File: src/rtl/load_pkg.sv
// Shared definitions for the weight/image memory load sequencer.
// Holds the FSM state types and the default word counts, image base
// address and address widths used by the chip top and the memories.
package load_pkg;

    typedef enum logic [2:0] {
        C_IDLE,
        C_WAIT,
        C_CNN,
        C_IMG,
        C_DONE
    } cnn_state_t;

    typedef enum logic [1:0] {
        F_IDLE,
        F_WAIT,
        F_LOAD,
        F_DONE
    } fc_state_t;

    localparam int DEF_DW        = 16;
    localparam int DEF_CNN_WORDS = 50704;
    localparam int DEF_IMG_WORDS = 1024;
    localparam int DEF_IMG_BASE  = 50704;
    localparam int DEF_FC_WORDS  = 11218;
    localparam int DEF_CAW       = 16;
    localparam int DEF_FAW       = 14;
    localparam int IMG_IDX_W     = 11;

endpackage

File: src/rtl/load_counter.sv
// Terminal-count source index counter.
// Ports:
//   clk, rst_n : clock, asynchronous active-low reset
//   clr        : synchronous clear to 0 (wins over en)
//   en         : advance by one (ignored once the terminal index is reached)
//   idx        : current index
//   last       : idx equals COUNT-1
module load_counter #(
    parameter int W     = 16,
    parameter int COUNT = 16
) (
    input  logic         clk,
    input  logic         rst_n,
    input  logic         clr,
    input  logic         en,
    output logic [W-1:0] idx,
    output logic         last
);

    logic [W-1:0] idx_reg;

    assign last = (idx_reg == W'(COUNT - 1));
    assign idx  = idx_reg;

    // Holding at the terminal index keeps the counter from ever wrapping.
    always_ff @(posedge clk or negedge rst_n) begin
        if (!rst_n) begin
            idx_reg <= '0;
        end else if (clr) begin
            idx_reg <= '0;
        end else if (en && !last) begin
            idx_reg <= idx_reg + 1'b1;
        end
    end

endmodule

File: src/rtl/mem_load_sequencer.sv
// Power-up loader for the CNN and FC weight memories.
// The CNN side loads CNN weights then the input image (at IMG_BASE) into the
// CNN memory; the FC side loads FC weights into the FC memory in parallel.
// Writes are registered one cycle after the source index is presented, and a
// low src_valid stalls the load (no write, index held).
// Ports:
//   clk, rst_n, start, src_valid           : control inputs
//   load_cnn/load_img/load_fc              : load requests to the IO block
//   *_src_idx / *_src_data                 : source index out, source word in
//   cnn_mem_* / fc_mem_*                   : memory write ports
//   cmp_req, cmp_addr, cmp_gnt             : compute access to CNN memory
//   busy, load_done                        : status
module mem_load_sequencer
    import load_pkg::*;
#(
    parameter int DW        = DEF_DW,
    parameter int CNN_WORDS = DEF_CNN_WORDS,
    parameter int IMG_WORDS = DEF_IMG_WORDS,
    parameter int IMG_BASE  = DEF_IMG_BASE,
    parameter int FC_WORDS  = DEF_FC_WORDS,
    parameter int CAW       = DEF_CAW,
    parameter int FAW       = DEF_FAW
) (
    input  logic                 clk,
    input  logic                 rst_n,
    input  logic                 start,
    input  logic                 src_valid,
    output logic                 load_cnn,
    output logic                 load_fc,
    output logic                 load_img,
    output logic [CAW-1:0]       cnn_src_idx,
    output logic [IMG_IDX_W-1:0] img_src_idx,
    output logic [FAW-1:0]       fc_src_idx,
    input  logic [DW-1:0]        cnn_src_data,
    input  logic [DW-1:0]        img_src_data,
    input  logic [DW-1:0]        fc_src_data,
    output logic [CAW-1:0]       cnn_mem_addr,
    output logic [DW-1:0]        cnn_mem_wdata,
    output logic                 cnn_mem_we,
    output logic [FAW-1:0]       fc_mem_addr,
    output logic [DW-1:0]        fc_mem_wdata,
    output logic                 fc_mem_we,
    input  logic                 cmp_req,
    input  logic [CAW-1:0]       cmp_addr,
    output logic                 cmp_gnt,
    output logic                 busy,
    output logic                 load_done
);

    cnn_state_t c_state_reg, c_state_next;
    fc_state_t  f_state_reg, f_state_next;

    logic c_busy, f_busy, start_ok;
    logic cnn_en, img_en, fc_en;
    logic cnn_last, img_last, fc_last;

    logic [CAW-1:0] cnn_addr_reg, cnn_addr_next;
    logic [DW-1:0]  cnn_data_reg, cnn_data_next;
    logic           cnn_we_reg, cnn_we_next;
    logic [FAW-1:0] fc_addr_reg, fc_addr_next;
    logic [DW-1:0]  fc_data_reg, fc_data_next;
    logic           fc_we_reg, fc_we_next;
    logic           load_done_reg;

    // A start is only honoured when neither side is mid-load.
    assign busy     = c_busy | f_busy;
    assign start_ok = start & ~busy;

    load_counter #(.W(CAW), .COUNT(CNN_WORDS)) u_cnn_cnt (
        .clk(clk), .rst_n(rst_n), .clr(start_ok), .en(cnn_en),
        .idx(cnn_src_idx), .last(cnn_last)
    );

    load_counter #(.W(IMG_IDX_W), .COUNT(IMG_WORDS)) u_img_cnt (
        .clk(clk), .rst_n(rst_n), .clr(start_ok), .en(img_en),
        .idx(img_src_idx), .last(img_last)
    );

    load_counter #(.W(FAW), .COUNT(FC_WORDS)) u_fc_cnt (
        .clk(clk), .rst_n(rst_n), .clr(start_ok), .en(fc_en),
        .idx(fc_src_idx), .last(fc_last)
    );

    // State registers and registered write ports.
    always_ff @(posedge clk or negedge rst_n) begin
        if (!rst_n) begin
            c_state_reg   <= C_IDLE;
            f_state_reg   <= F_IDLE;
            cnn_addr_reg  <= '0;
            cnn_data_reg  <= '0;
            cnn_we_reg    <= 1'b0;
            fc_addr_reg   <= '0;
            fc_data_reg   <= '0;
            fc_we_reg     <= 1'b0;
            load_done_reg <= 1'b0;
        end else begin
            c_state_reg   <= c_state_next;
            f_state_reg   <= f_state_next;
            cnn_addr_reg  <= cnn_addr_next;
            cnn_data_reg  <= cnn_data_next;
            cnn_we_reg    <= cnn_we_next;
            fc_addr_reg   <= fc_addr_next;
            fc_data_reg   <= fc_data_next;
            fc_we_reg     <= fc_we_next;
            // Taken from the registered DONE states so it rises only after the
            // final write has left the write port; compute can then never
            // steal the address of a pending write. An accepted restart drops
            // it on the very next cycle.
            load_done_reg <= (c_state_reg == C_DONE) && (f_state_reg == F_DONE) && !start_ok;
        end
    end

    // Next-state logic.
    always_comb begin
        c_state_next = c_state_reg;
        unique case (c_state_reg)
            C_IDLE, C_DONE: if (start_ok) c_state_next = C_WAIT;
            C_WAIT:         if (src_valid) c_state_next = C_CNN;
            C_CNN:          if (src_valid && cnn_last) c_state_next = C_IMG;
            C_IMG:          if (src_valid && img_last) c_state_next = C_DONE;
            default:        c_state_next = C_IDLE;
        endcase

        f_state_next = f_state_reg;
        unique case (f_state_reg)
            F_IDLE, F_DONE: if (start_ok) f_state_next = F_WAIT;
            F_WAIT:         if (src_valid) f_state_next = F_LOAD;
            F_LOAD:         if (src_valid && fc_last) f_state_next = F_DONE;
            default:        f_state_next = F_IDLE;
        endcase
    end

    // FSM outputs: load requests, busy flags and per-cycle write enables.
    always_comb begin
        load_cnn = 1'b0;
        load_img = 1'b0;
        load_fc  = 1'b0;
        c_busy   = 1'b0;
        f_busy   = 1'b0;
        cnn_en   = 1'b0;
        img_en   = 1'b0;
        fc_en    = 1'b0;
        unique case (c_state_reg)
            C_WAIT: begin
                load_cnn = 1'b1;
                load_img = 1'b1;
                c_busy   = 1'b1;
            end
            C_CNN: begin
                load_cnn = 1'b1;
                load_img = 1'b1;
                c_busy   = 1'b1;
                cnn_en   = src_valid;
            end
            C_IMG: begin
                load_img = 1'b1;
                c_busy   = 1'b1;
                img_en   = src_valid;
            end
            default: ;
        endcase
        unique case (f_state_reg)
            F_WAIT: begin
                load_fc = 1'b1;
                f_busy  = 1'b1;
            end
            F_LOAD: begin
                load_fc = 1'b1;
                f_busy  = 1'b1;
                fc_en   = src_valid;
            end
            default: ;
        endcase
    end

    // Write datapath: address/data hold between writes; only we pulses.
    always_comb begin
        cnn_addr_next = cnn_addr_reg;
        cnn_data_next = cnn_data_reg;
        cnn_we_next   = 1'b0;
        if (cnn_en) begin
            cnn_addr_next = cnn_src_idx;
            cnn_data_next = cnn_src_data;
            cnn_we_next   = 1'b1;
        end else if (img_en) begin
            cnn_addr_next = CAW'(IMG_BASE) + CAW'(img_src_idx);
            cnn_data_next = img_src_data;
            cnn_we_next   = 1'b1;
        end

        fc_addr_next = fc_addr_reg;
        fc_data_next = fc_data_reg;
        fc_we_next   = 1'b0;
        if (fc_en) begin
            fc_addr_next = fc_src_idx;
            fc_data_next = fc_src_data;
            fc_we_next   = 1'b1;
        end
    end

    // Compute arbitration: the compute datapath takes the CNN address port
    // only after the full load has completed.
    assign load_done     = load_done_reg;
    assign cmp_gnt       = load_done_reg & cmp_req;
    assign cnn_mem_addr  = cmp_gnt ? cmp_addr : cnn_addr_reg;
    assign cnn_mem_we    = cnn_we_reg & ~cmp_gnt;
    assign cnn_mem_wdata = cnn_data_reg;
    assign fc_mem_addr   = fc_addr_reg;
    assign fc_mem_wdata  = fc_data_reg;
    assign fc_mem_we     = fc_we_reg;

endmodule

File: config.mk
export PLATFORM = ihp-sg13g2
export DESIGN_NAME = mem_load_sequencer
export DESIGN_NICKNAME = d
export VERILOG_FILES = /design/src/rtl/load_pkg.sv /design/src/rtl/load_counter.sv /design/src/rtl/mem_load_sequencer.sv
export SDC_FILE = /design/constraint.sdc
export NUM_CORES = 1
export LEC_CHECK = 0
export ABC_CLOCK_PERIOD_IN_PS = 3100
export BUFFER_PORTS_ARGS = -buffer_cell sg13g2_buf_4
export CORE_MARGIN = 35
export CORE_UTILIZATION = 57
export DETAILED_ROUTE_END_ITERATION = 6
export PLACE_DENSITY_LB_ADDON = 0.25
export RECOVER_POWER = 50
export REMOVE_ABC_BUFFERS = 1
export SYNTH_ARGS = -nofsm -noshare
export SYNTH_HDL_FRONTEND = slang
export SYNTH_SLANG_ARGS = --single-unit
export TNS_END_PERCENT = 100
File: constraint.sdc
create_clock -name clk -period 3.1 [get_ports clk]
set_input_delay 0.62 -clock clk [delete_from_list [all_inputs] [get_ports clk]]
set_output_delay 0.62 -clock clk [all_outputs]
set_load 0.02 [all_outputs]
Word level (Yosys, flattened, before mapping). Index checks and enable logic that the tools add are counted.

Bits in latches: 0. Memories: 0. Bits in registers: 111. RAM bits: 0. Output and inout port bits: 111. Bits in read-only memories: 0.

$mul: 0. Bitwise operators: 6. Equality and inequality tests: 17. Reductions and logical operators: 25. Add/sub/neg operators: 4. Order comparisons: 0. Shifts and indexed selects: 0. Div/mod/pow operators: 0. Multiplexer cells: 29.

Operators by type and width (count): two-way mux 16 bit (7); two-way mux 14 bit (2); two-way mux 11 bit (2); adder 15 x 12 -> 16 bit (first input constant) (1); adder 16 x 1 -> 16 bit (second input constant) (1); equality test 16 bit (second input constant) (1); adder 14 x 1 -> 14 bit (second input constant) (1); equality test 14 bit (second input constant) (1); inequality test 2 bit (second input constant) (7); two-way mux 3 bit (4); one-hot mux 3 bit (4 select lines) (1); adder 11 x 1 -> 11 bit (second input constant) (1); equality test 11 x 10 -> 1 bit (second input constant) (1); two-way mux 1 bit (9); logical AND 1 bit (8); nonzero test 2 bit (4); OR reduction 2 bit (4); equality test 3 x 2 -> 1 bit (second input constant) (2); two-way mux 2 bit (3); one-hot mux 2 bit (3 select lines) (1); equality test 2 bit (second input constant) (2); zero test 1 bit (4); AND reduction 4 bit (1); bitwise AND 1 bit (3); 9 further kinds (10).

Longest topological paths before layout. Gate-level depths: netlist (run 1).

Word-level depth: 8. Mapped depth: 8.

Hierarchy. From an unflattened synthesis (run 1), not the netlist that was laid out.

Cells, all modules: 546. Area total of the unflattened synthesis: 10126.1 µm².

By module, submodules not included: mem_load_sequencer (cells each 314, area an instance 6208.8 µm², times used 1); load_counter at u_cnn_cnt (cells each 91, area an instance 1547.7 µm², times used 1); load_counter at u_fc_cnt (cells each 76, area an instance 1300.9 µm², times used 1); load_counter at u_img_cnt (cells each 65, area an instance 1068.7 µm², times used 1).

Least setup slack after synthesis (run 1). No wires, ideal clock.

Path type: input port to output port. From: in cmp_req. To: out cnn_mem_addr[10]. Arrival time: 1.310 ns. Path slack: 1.170 ns. Buffers on the path: 2. Stages: 4. Path through: nand2_1 buf_1 buf_1 mux2_1.

Cells in the longest elaborated chain, start to end: 2.

RTL lines: start: declaration (line mem_load_sequencer.sv:43) `input logic cmp_req,`; bitwise AND 1 bit (line mem_load_sequencer.sv:204) `assign cmp_gnt = load_done_reg & cmp_req;`; two-way mux 16 bit (line mem_load_sequencer.sv:205) `assign cnn_mem_addr = cmp_gnt ? cmp_addr : cnn_addr_reg;`; end: declaration (line mem_load_sequencer.sv:37) `output logic [CAW-1:0] cnn_mem_addr,`.

No other way between the ends.

Final worst setup path (run 1).
From: in cmp_req. To: out cnn_mem_addr[12].

Same word-level chain as after synthesis.

==> impl_metrics.toml, run 1 <==
[outcome]
status = "finished, violations left"
violations = "max-fanout violations"

[die]
initial_core_util_pct = 58.5
ios = 180
die_h_um = 202
fp.coreArea_um2 = 16900
die_x_um = 202
nWellTaps = 0
rows = 34
dieArea_um2 = 40700

[logic_synthesis]
yosys_warnings = 1
syn_area_per_cell_um2 = 18.3
yosysTopAreaCell = "dfrbpq_1"
seq_area_frac_synth_pct = 55.0
synthTopCellsByArea = "dfrbpq_1 55%, mux2_1 8.6%, o21ai_1 4.0%"
ys.flop_type = "dfrbpq_1"
netlist_area_um2 = 9890
synth_seq_cells = 111
synth_top_area_share_pct = 55.0
synth_cells = 539
netlist-cell-type-count = 31

[finish]
fin_util_pct = 75.1
finish.net_count = 813
antenna_cells = 0
stdcell_area_um2 = 12700
area_growth_pct = 28.3
layout-drive-gt1-share_pct = 24.9

[placed_design]
place_ws_ns = 1.03
portBuffers = 179
place_area_um2 = 12400
dp_hpwl_um = 20500
gp_congestion = 0.572

[power_and_ir_drop]
p_leak_nw = 369
p_per_area_nw_per_um2 = 390
ir_worst_vdd_v = 0.00604
power_mw = 4.94

[sta]
hold_violations = 0
setup_violations = 0
fin_crit_sh_pct = 67.2
fmax_mhz = 480
worst_pin_slew_ns = 0.578
relSlewSlack_pct = 77.0
drv_fanout = 1
tns_ns = 0
rsz0062_at_grt = "no"
slew_violations = 0
final.setup_skew_ns = 0.00411
fin_crit_ns = 2.08
worst_slack_ns = 1.02

[routing]
viasPerCell = 6.03
first_pass_iters = 4
drtIter0Drc = 240
routedWlPerCell_um = 32.7
highest_layer = "Metal4"
drtAntennaViolNets = 0
num_vias = 4480
drcViolationCount = 0
routed-wl-metal3_um = 10300
wl_metal4_um = 414
drt-total-wl_um = 24300
metal2Wirelength_um = 13600

[hold_path]
hold_path_class = "register to register"
holdPathStages = 2

[global_routing]
grt_max_degree = 17
grt.overflow.total = 0
grt_pass1_wl_um = 35800
grt_pass1_vias = 4588
antenna_found_initial = 0
grt.total_usage_pct = 7.81

[setup_path]
slowest_stage = "buf_1"
crit_required_ns = 2.48
cp.buffers_inverters = 3
worstSetupEndpointType = "primary output"
ff2ff_setup_slack_ns = 1.47
path_cells = "buf_4, nand2_1, buf_1, mux2_1, buf_4"
worst-r2r-cell-count = 6
critical_path_class = "input port to primary output"
start_kind = "input port"
worstPathMaxFanout = 7
cpPeakStageDelay_ns = 0.26
cp.arrival_ns = 1.46
crit_top_cell = "buf_4"
cp.depth = 5
critical-path-top-delay-family = "buffers and inverters"

[cts]
path_clk_slew_ns = 0.04
clockBufferDepth = 2
insertion_delay_ns = 0.34
postCtsSetupBuffers = 0
cts_root_buf = "buf_4"
numClockSinks = 111
cts_htree_levels = 4
numCtsBuffers = 17
ctsHoldBuffers = 0
cts_tree = "built"
cts_resized = 0

[job]
cap_violations = 0
==> path summary, 6_finish.rpt <==
check / from / endpoint
worst max-delay path: cmp_req / cnn_mem_addr[12]
worst min-delay path: cnn_mem_wdata[14]$_DFFE_PN0P_ / cnn_mem_wdata[14]$_DFFE_PN0P_
worst max register to register: c_state_reg[1]$_DFFE_PN0P_ / u_cnn_cnt.idx[2]$_DFFE_PN0P_
worst min register to register: cnn_mem_wdata[14]$_DFFE_PN0P_ / cnn_mem_wdata[14]$_DFFE_PN0P_
max in group asynchronous: rst_n / u_img_cnt.idx[3]$_DFFE_PN0P_
min in group asynchronous: rst_n / u_cnn_cnt.idx[9]$_DFFE_PN0P_
==> routing by layer <==
layer	up-vias	track usage [%]
Metal1	2323	-
Metal2	2063	20.2
Metal3	94	11.9
Metal4	0	0
Metal5	-	0
==> report_power, final <==
part	switching, mW	internal, mW	total (mW)
combinational	0.772	0.727	1.50
sequential	0.228	2.50	2.72
clock	0.328	0.391	0.719
total	1.33	3.61	4.94
==> area by class of cell <==
| class | instances | area (um2) |
|---|---|---|
| Clock buffer | 17 | 392 |
| Clock inverter | 1 | 5.44 |
| Inverter | 21 | 114 |
| Multi-Input combinational cell | 366 | 3920 |
| Fill cell | 701 | 4210 |
| Timing Repair Buffer | 227 | 2820 |
| Sequential cell | 111 | 5440 |
==> synth_stat cells (3+ instances only) <==
cell	count
nor2_1	44
nand3_1	10
and2_1	29
buf_4	3
nand2b_1	5
mux2_1	47
nor2_2	3
inv_1	21
buf_8	5
nand2_1	46
xnor2_1	12
and4_1	4
or2_1	3
a21oi_1	39
nand3b_1	7
xor2_1	21
buf_2	7
nor3_1	14
nand4_1	15
nor3_2	3
dfrbpq_1	111
a21o_1	5
nor2b_1	5
buf_1	26
o21ai_1	44
==> metrics by stage <==
step / std cells / hold WS (ns)
finish: 743 / 0.288
global route: 743 / 0.292
CTS: 743 / 0.290
detailed placement: 725 / 0.279
global placement: 725 / 0.272
floorplan: 498 / 0.262
==> placed cells by master (no fill, tap or decap), types with 22 or more instances in the layout <==
master and n:
inv_1 22, nand2_1 46, buf_4 163, o21ai_1 44, mux2_1 47, dfrbpq_1 111, and2_1 29, buf_1 65
a21oi_1 39, nor2_1 44
==> worst register-to-register path, delay by kind of cell, from the launching register on <==
family | cells | stage delay, ns
compound gates | 1 | 0.15
buf+inv | 1 | 0.24
flops | 1 | 0.25
mux | 1 | 0.20
simple gates | 3 | 0.68
==> kinds of logic after synthesis <==
| group | after synthesis | synth area share (%) |
|---|---|---|
| simple gates | 194 | 17.4 |
| flops | 111 | 55.0 |
| compound gates | 92 | 8.77 |
| buf+inv | 62 | 5.34 |
| mux | 47 | 8.62 |
| xor+xnor | 33 | 4.84 |
No activity file was read; power rests on OpenSTA's default activity.
==> run 2: changes to the inputs <==
- ABC_CLOCK_PERIOD_IN_PS: 3100 -> 1900
- CORE_UTILIZATION: 57 -> 47
- clock period: 3.1 -> 1.9 ns (I/O delays scaled with it)
==> impl_metrics.toml, run 2 (synthesis gave the netlist of run 1 again) <==
[sta]
fin_hold_ws_ns = 0.235
rsz0062_at_grt = "no"
fin_crit_ns = 1.61
worst_slack_ns = 0.286
slew_violations = 0
fin_crit_sh_pct = 85.0
relSlewSlack_pct = 83.9
hold_violations = 0
drv_fanout = 1
worst_pin_slew_ns = 0.403
setup_violations = 0
fmax_mhz = 619
final.setup_skew_ns = 0.00225

[power_and_ir_drop]
ir_worst_vdd_v = 0.00955
power_mw = 8.64
p_leak_nw = 557
p_per_area_nw_per_um2 = 672

[setup_path]
worstPathMaxFanout = 8
slowest_stage = "nand2_1"
cp.buffers_inverters = 2
cpPeakStageDelay_ns = 0.26
crit_required_ns = 1.52
path_cells = "nand2_1, buf_1, mux2_1, buf_4"
critical_path_class = "register to primary output"
cp.arrival_ns = 1.23
start_kind = "register"
critical-path-top-delay-family = "buffers and inverters"
worstSetupEndpointType = "primary output"

[global_routing]
antenna_found_initial = 0
grt.total_usage_pct = 6.88
grt.overflow.total = 0
grt_pass1_wl_um = 35100
grt_pass1_vias = 4537
grt_max_degree = 17

[placed_design]
portBuffers = 179
gp_congestion = 0.558
dp_hpwl_um = 20300
place_ws_ns = 0.287
place_area_um2 = 12500

[die]
nWellTaps = 0
initial_core_util_pct = 48.8
ios = 180
dieArea_um2 = 46300
rows = 37
die_h_um = 215
fp.coreArea_um2 = 20300
die_x_um = 215

[routing]
drt-total-wl_um = 24300
first_pass_iters = 4
drcViolationCount = 0
num_vias = 4491
drtAntennaViolNets = 0
routedWlPerCell_um = 32.3
drtIter0Drc = 178
viasPerCell = 5.97

[finish]
finish.net_count = 822
antenna_cells = 0
area_growth_pct = 30.0
area.sequential_um2 = 5440
multi_input_area_um2 = 3920
fin_util_pct = 63.4
final_cell_mix = "125 x buf_4, 111 x dfrbpq_1, 110 x buf_1"
final_common_cell = "buf_4"
stdcell_area_um2 = 12900
layout-drive-gt1-share_pct = 19.9
fill_cells = 1046

[outcome]
status = "finished, violations left"
violations = "max-fanout violations"

[cts]
cts_tree = "built"
insertion_delay_ns = 0.29
ctsHoldBuffers = 0
cts_htree_levels = 4
path_clk_slew_ns = 0.03
numClockSinks = 111
cts_resized = 0
cts_root_buf = "buf_8"
numCtsBuffers = 17
clockBufferDepth = 2
postCtsSetupBuffers = 0

[job]
cap_violations = 0

[hold_path]
hold_path_class = "input port to register"
-- run 2: cell types whose count changed in the layout (fill, tap and decap cells not counted), sizes merged --
cell / delta
buf: +9
-- run 2: path summary, 6_finish.rpt --
kind,startpoint,to,slack [ns],depth (start not counted)
max in group asynchronous,rst_n,u_cnn_cnt.idx[5]$_DFFE_PN0P_,0.91,3
min in group asynchronous,rst_n,fc_mem_addr[11]$_DFFE_PN0P_,0.54,2
worst min register to register,cnn_mem_wdata[10]$_DFFE_PN0P_,cnn_mem_wdata[10]$_DFFE_PN0P_,0.28,2
worst min-delay path,start,load_done$_DFF_PN0_,0.23,2
worst max-delay path,load_done$_DFF_PN0_,cnn_mem_addr[10],0.29,4
worst max register to register,c_state_reg[1]$_DFFE_PN0P_,u_cnn_cnt.idx[2]$_DFFE_PN0P_,0.49,5
-- run 2: through the flow --
stage | TNS (ns) | cells
after floorplan | -28.38 | 498
after global placement | 0 | 734
after detailed placement | 0 | 734
after CTS | 0 | 752
after global routing | 0 | 752
final | 0 | 752
-- run 2: worst reg2reg max path, stage delays in order, from the launching register on --
cell,delay [ns]
dfrbpq_1,0.25
nand3b_1,0.29
nor2_2,0.24
o21ai_1,0.15
nor3_1,0.16
mux2_1,0.19
-- run 2: routing by layer --
layer,GRT usage (%),routed length (um),vias to the layer above
Metal3,10.8,10800,80
Metal1,-,-,2335
Metal5,0,0,-
Metal4,0,304,0
Metal2,17.4,13200,2076
-- run 2: power breakdown --
group	switching [mW]	internal [mW]
Sequential	0.366	4.08
Clock	0.631	1.26
Combinational	1.26	1.04
Total	2.26	6.38
-- run 2: layout make-up --
cell class | instances | area share (%)
clock buffers | 17 | 5.83
clock inverters | 1 | 0.0423
inverters | 21 | 0.889
multi-input cells | 366 | 30.5
flip-flops and latches | 111 | 42.3
repair buffers | 236 | 20.4
==> run 3: changes to the inputs <==
- ABC_CLOCK_PERIOD_IN_PS: 1900 -> 1500
- CORE_UTILIZATION: 47 -> 53
- clock period: 1.9 -> 1.5 ns (I/O delays scaled with it)
==> impl_metrics.toml, run 3 (synthesis gave the netlist of run 1 again) <==
[finish]
layout-drive-gt1-share_pct = 20.7
finish.net_count = 830
area.sequential_um2 = 5440
area_growth_pct = 27.3
final_cells = 760
multi_input_area_um2 = 3930
antenna_cells = 0
final_common_cell = "buf_4"
final_cell_mix = "130 x buf_4, 112 x buf_1, 111 x dfrbpq_1"
fill_cells = 835

[placed_design]
dp_hpwl_um = 20100
dp_cells = 742
portBuffers = 179
gp_congestion = 0.570

[global_routing]
grt.overflow.total = 0
grt_max_degree = 17
grt_use_metal3_pct = 11.8
grt.total_usage_pct = 7.31
grt_pass1_vias = 4658
use_metal2_pct = 18.0
grt_pass1_wl_um = 34700
top_usage_layer = "Metal2"
antenna_found_initial = 0
metal4_usage_pct = 0

[routing]
drtIter0Drc = 192
routedWlPerCell_um = 31.2
num_vias = 4439
first_pass_iters = 4
drcViolationCount = 0
metal2Wirelength_um = 12700
wl_metal4_um = 331
drt-total-wl_um = 23700
routed-wl-metal3_um = 10700
drtAntennaViolNets = 0
viasPerCell = 5.84

[cts]
cts_resized = 0
ctsHoldBuffers = 0
path_clk_slew_ns = 0.04
cts_htree_levels = 4
insertion_delay_ns = 0.34
postCtsSetupBuffers = 0
numClockSinks = 111
clockBufferDepth = 2
cts_tree = "built"
numCtsBuffers = 17
cts_root_buf = "buf_4"

[die]
ios = 180
initial_core_util_pct = 54.8
dieArea_um2 = 42700
die_x_um = 207
rows = 35
nWellTaps = 0
fp.coreArea_um2 = 18000
die_h_um = 207

[setup_path]
ff2ff_setup_slack_ns = 0.16
cpPeakStageDelay_ns = 0.25
worstSetupEndpointType = "primary output"
slowest_stage = "dfrbpq_1"
path_cells = "xor2_1, a21oi_1, inv_1, buf_4"
r2r-start = "f_state_reg[0]$_DFFE_PN0P_"
worstPathMaxFanout = 7
worst-r2r-cell-count = 6
critical_path_class = "register to primary output"
cp.arrival_ns = 1.06
crit_required_ns = 1.20
start_kind = "register"
reg2reg_to = "u_img_cnt.idx[6]$_DFFE_PN0P_"

[sta]
fin_crit_sh_pct = 90.8
slew_violations = 0
final.setup_skew_ns = 0.00442
setup_violations = 0
tns_ns = 0
hold_violations = 0
fin_crit_ns = 1.36
relSlewSlack_pct = 88.4
drv_fanout = 1
worst_pin_slew_ns = 0.290
rsz0062_at_grt = "no"
fmax_mhz = 734

[power_and_ir_drop]
p_per_area_nw_per_um2 = 794
ir_worst_vdd_v = 0.0131
p_leak_nw = 434

[outcome]
violations = "max-fanout violations"
status = "finished, violations left"

[hold_path]
holdPathStages = 2
hold_path_class = "input port to register"
whs_endpoint = "load_done$_DFF_PN0_"
hold_start = "start"

[job]
cap_violations = 0
## run 3: cell count changes in the layout (fill, tap and decap cells not counted), sizes merged
cell	change
buf	+8
## run 3: power by group
group | total, mW | internal, mW | switching, mW
Sequential | 5.60 | 5.16 | 0.445
Combinational | 2.92 | 1.33 | 1.59
Clock | 1.47 | 0.807 | 0.662
## run 3: cell type report
type                            count  share of cell area (%)
Sequential cell                   111                    43.2
Timing Repair Buffer              244                    21.5
Clock buffer                       17                    3.11
Multi-Input combinational cell    366                    31.2
Inverter                           21                   0.908
Clock inverter                      1                  0.0432
## run 3: stage by stage
stage | setup slack, ns | util [%] | cell area (um2) | hold WS, ns | total power, mW
6_report | 0.138 | 69.8 | 12600 | 0.108 | 10.0
4_1_cts | 0.0216 | 71.9 | 13000 | 0.0985 | 10.4
3_5_place_dp | 0.128 | 69.7 | 12600 | 0.279 | 8.93
5_1_grt | 0.0145 | 69.8 | 12600 | 0.0857 | 10.5
3_3_place_gp | 0.169 | 69.6 | 12600 | 0.273 | 8.84
2_1_floorplan | -1.06 | - | 9480 | 0.262 | 7.23
## run 3: critical path: cells and delay by family (launching register included)
family          cells  cell delay, ns
buf+inv             2            0.17
compound gates      1            0.11
xor+xnor            1            0.21
flops               1            0.25
## run 3: worst max path at each step
| stage | start | endpoint | slack (ns) | cells past startpoint |
|---|---|---|---|---|
| floorplan | src_valid | u_cnn_cnt.idx[2]$_DFFE_PN0P_ | -1.06 | 5 |
| global placement | src_valid | u_fc_cnt.idx[9]$_DFFE_PN0P_ | 0.17 | 6 |
| detailed placement | src_valid | u_fc_cnt.idx[0]$_DFFE_PN0P_ | 0.13 | 7 |
| CTS | load_done$_DFF_PN0_ | cnn_mem_addr[14] | 0.02 | 4 |
| global route | c_state_reg[2]$_DFFE_PN0P_ | cnn_mem_wdata[0]$_DFFE_PN0P_ | 0.01 | 7 |
| finish | f_state_reg[0]$_DFFE_PN0P_ | busy | 0.14 | 4 |
## run 3: metal layers
layer	vias to the layer above	share of wire, %
Metal1	2356	-
Metal2	2003	53
Metal3	80	45
Metal4	0	1.4
Metal5	-	0
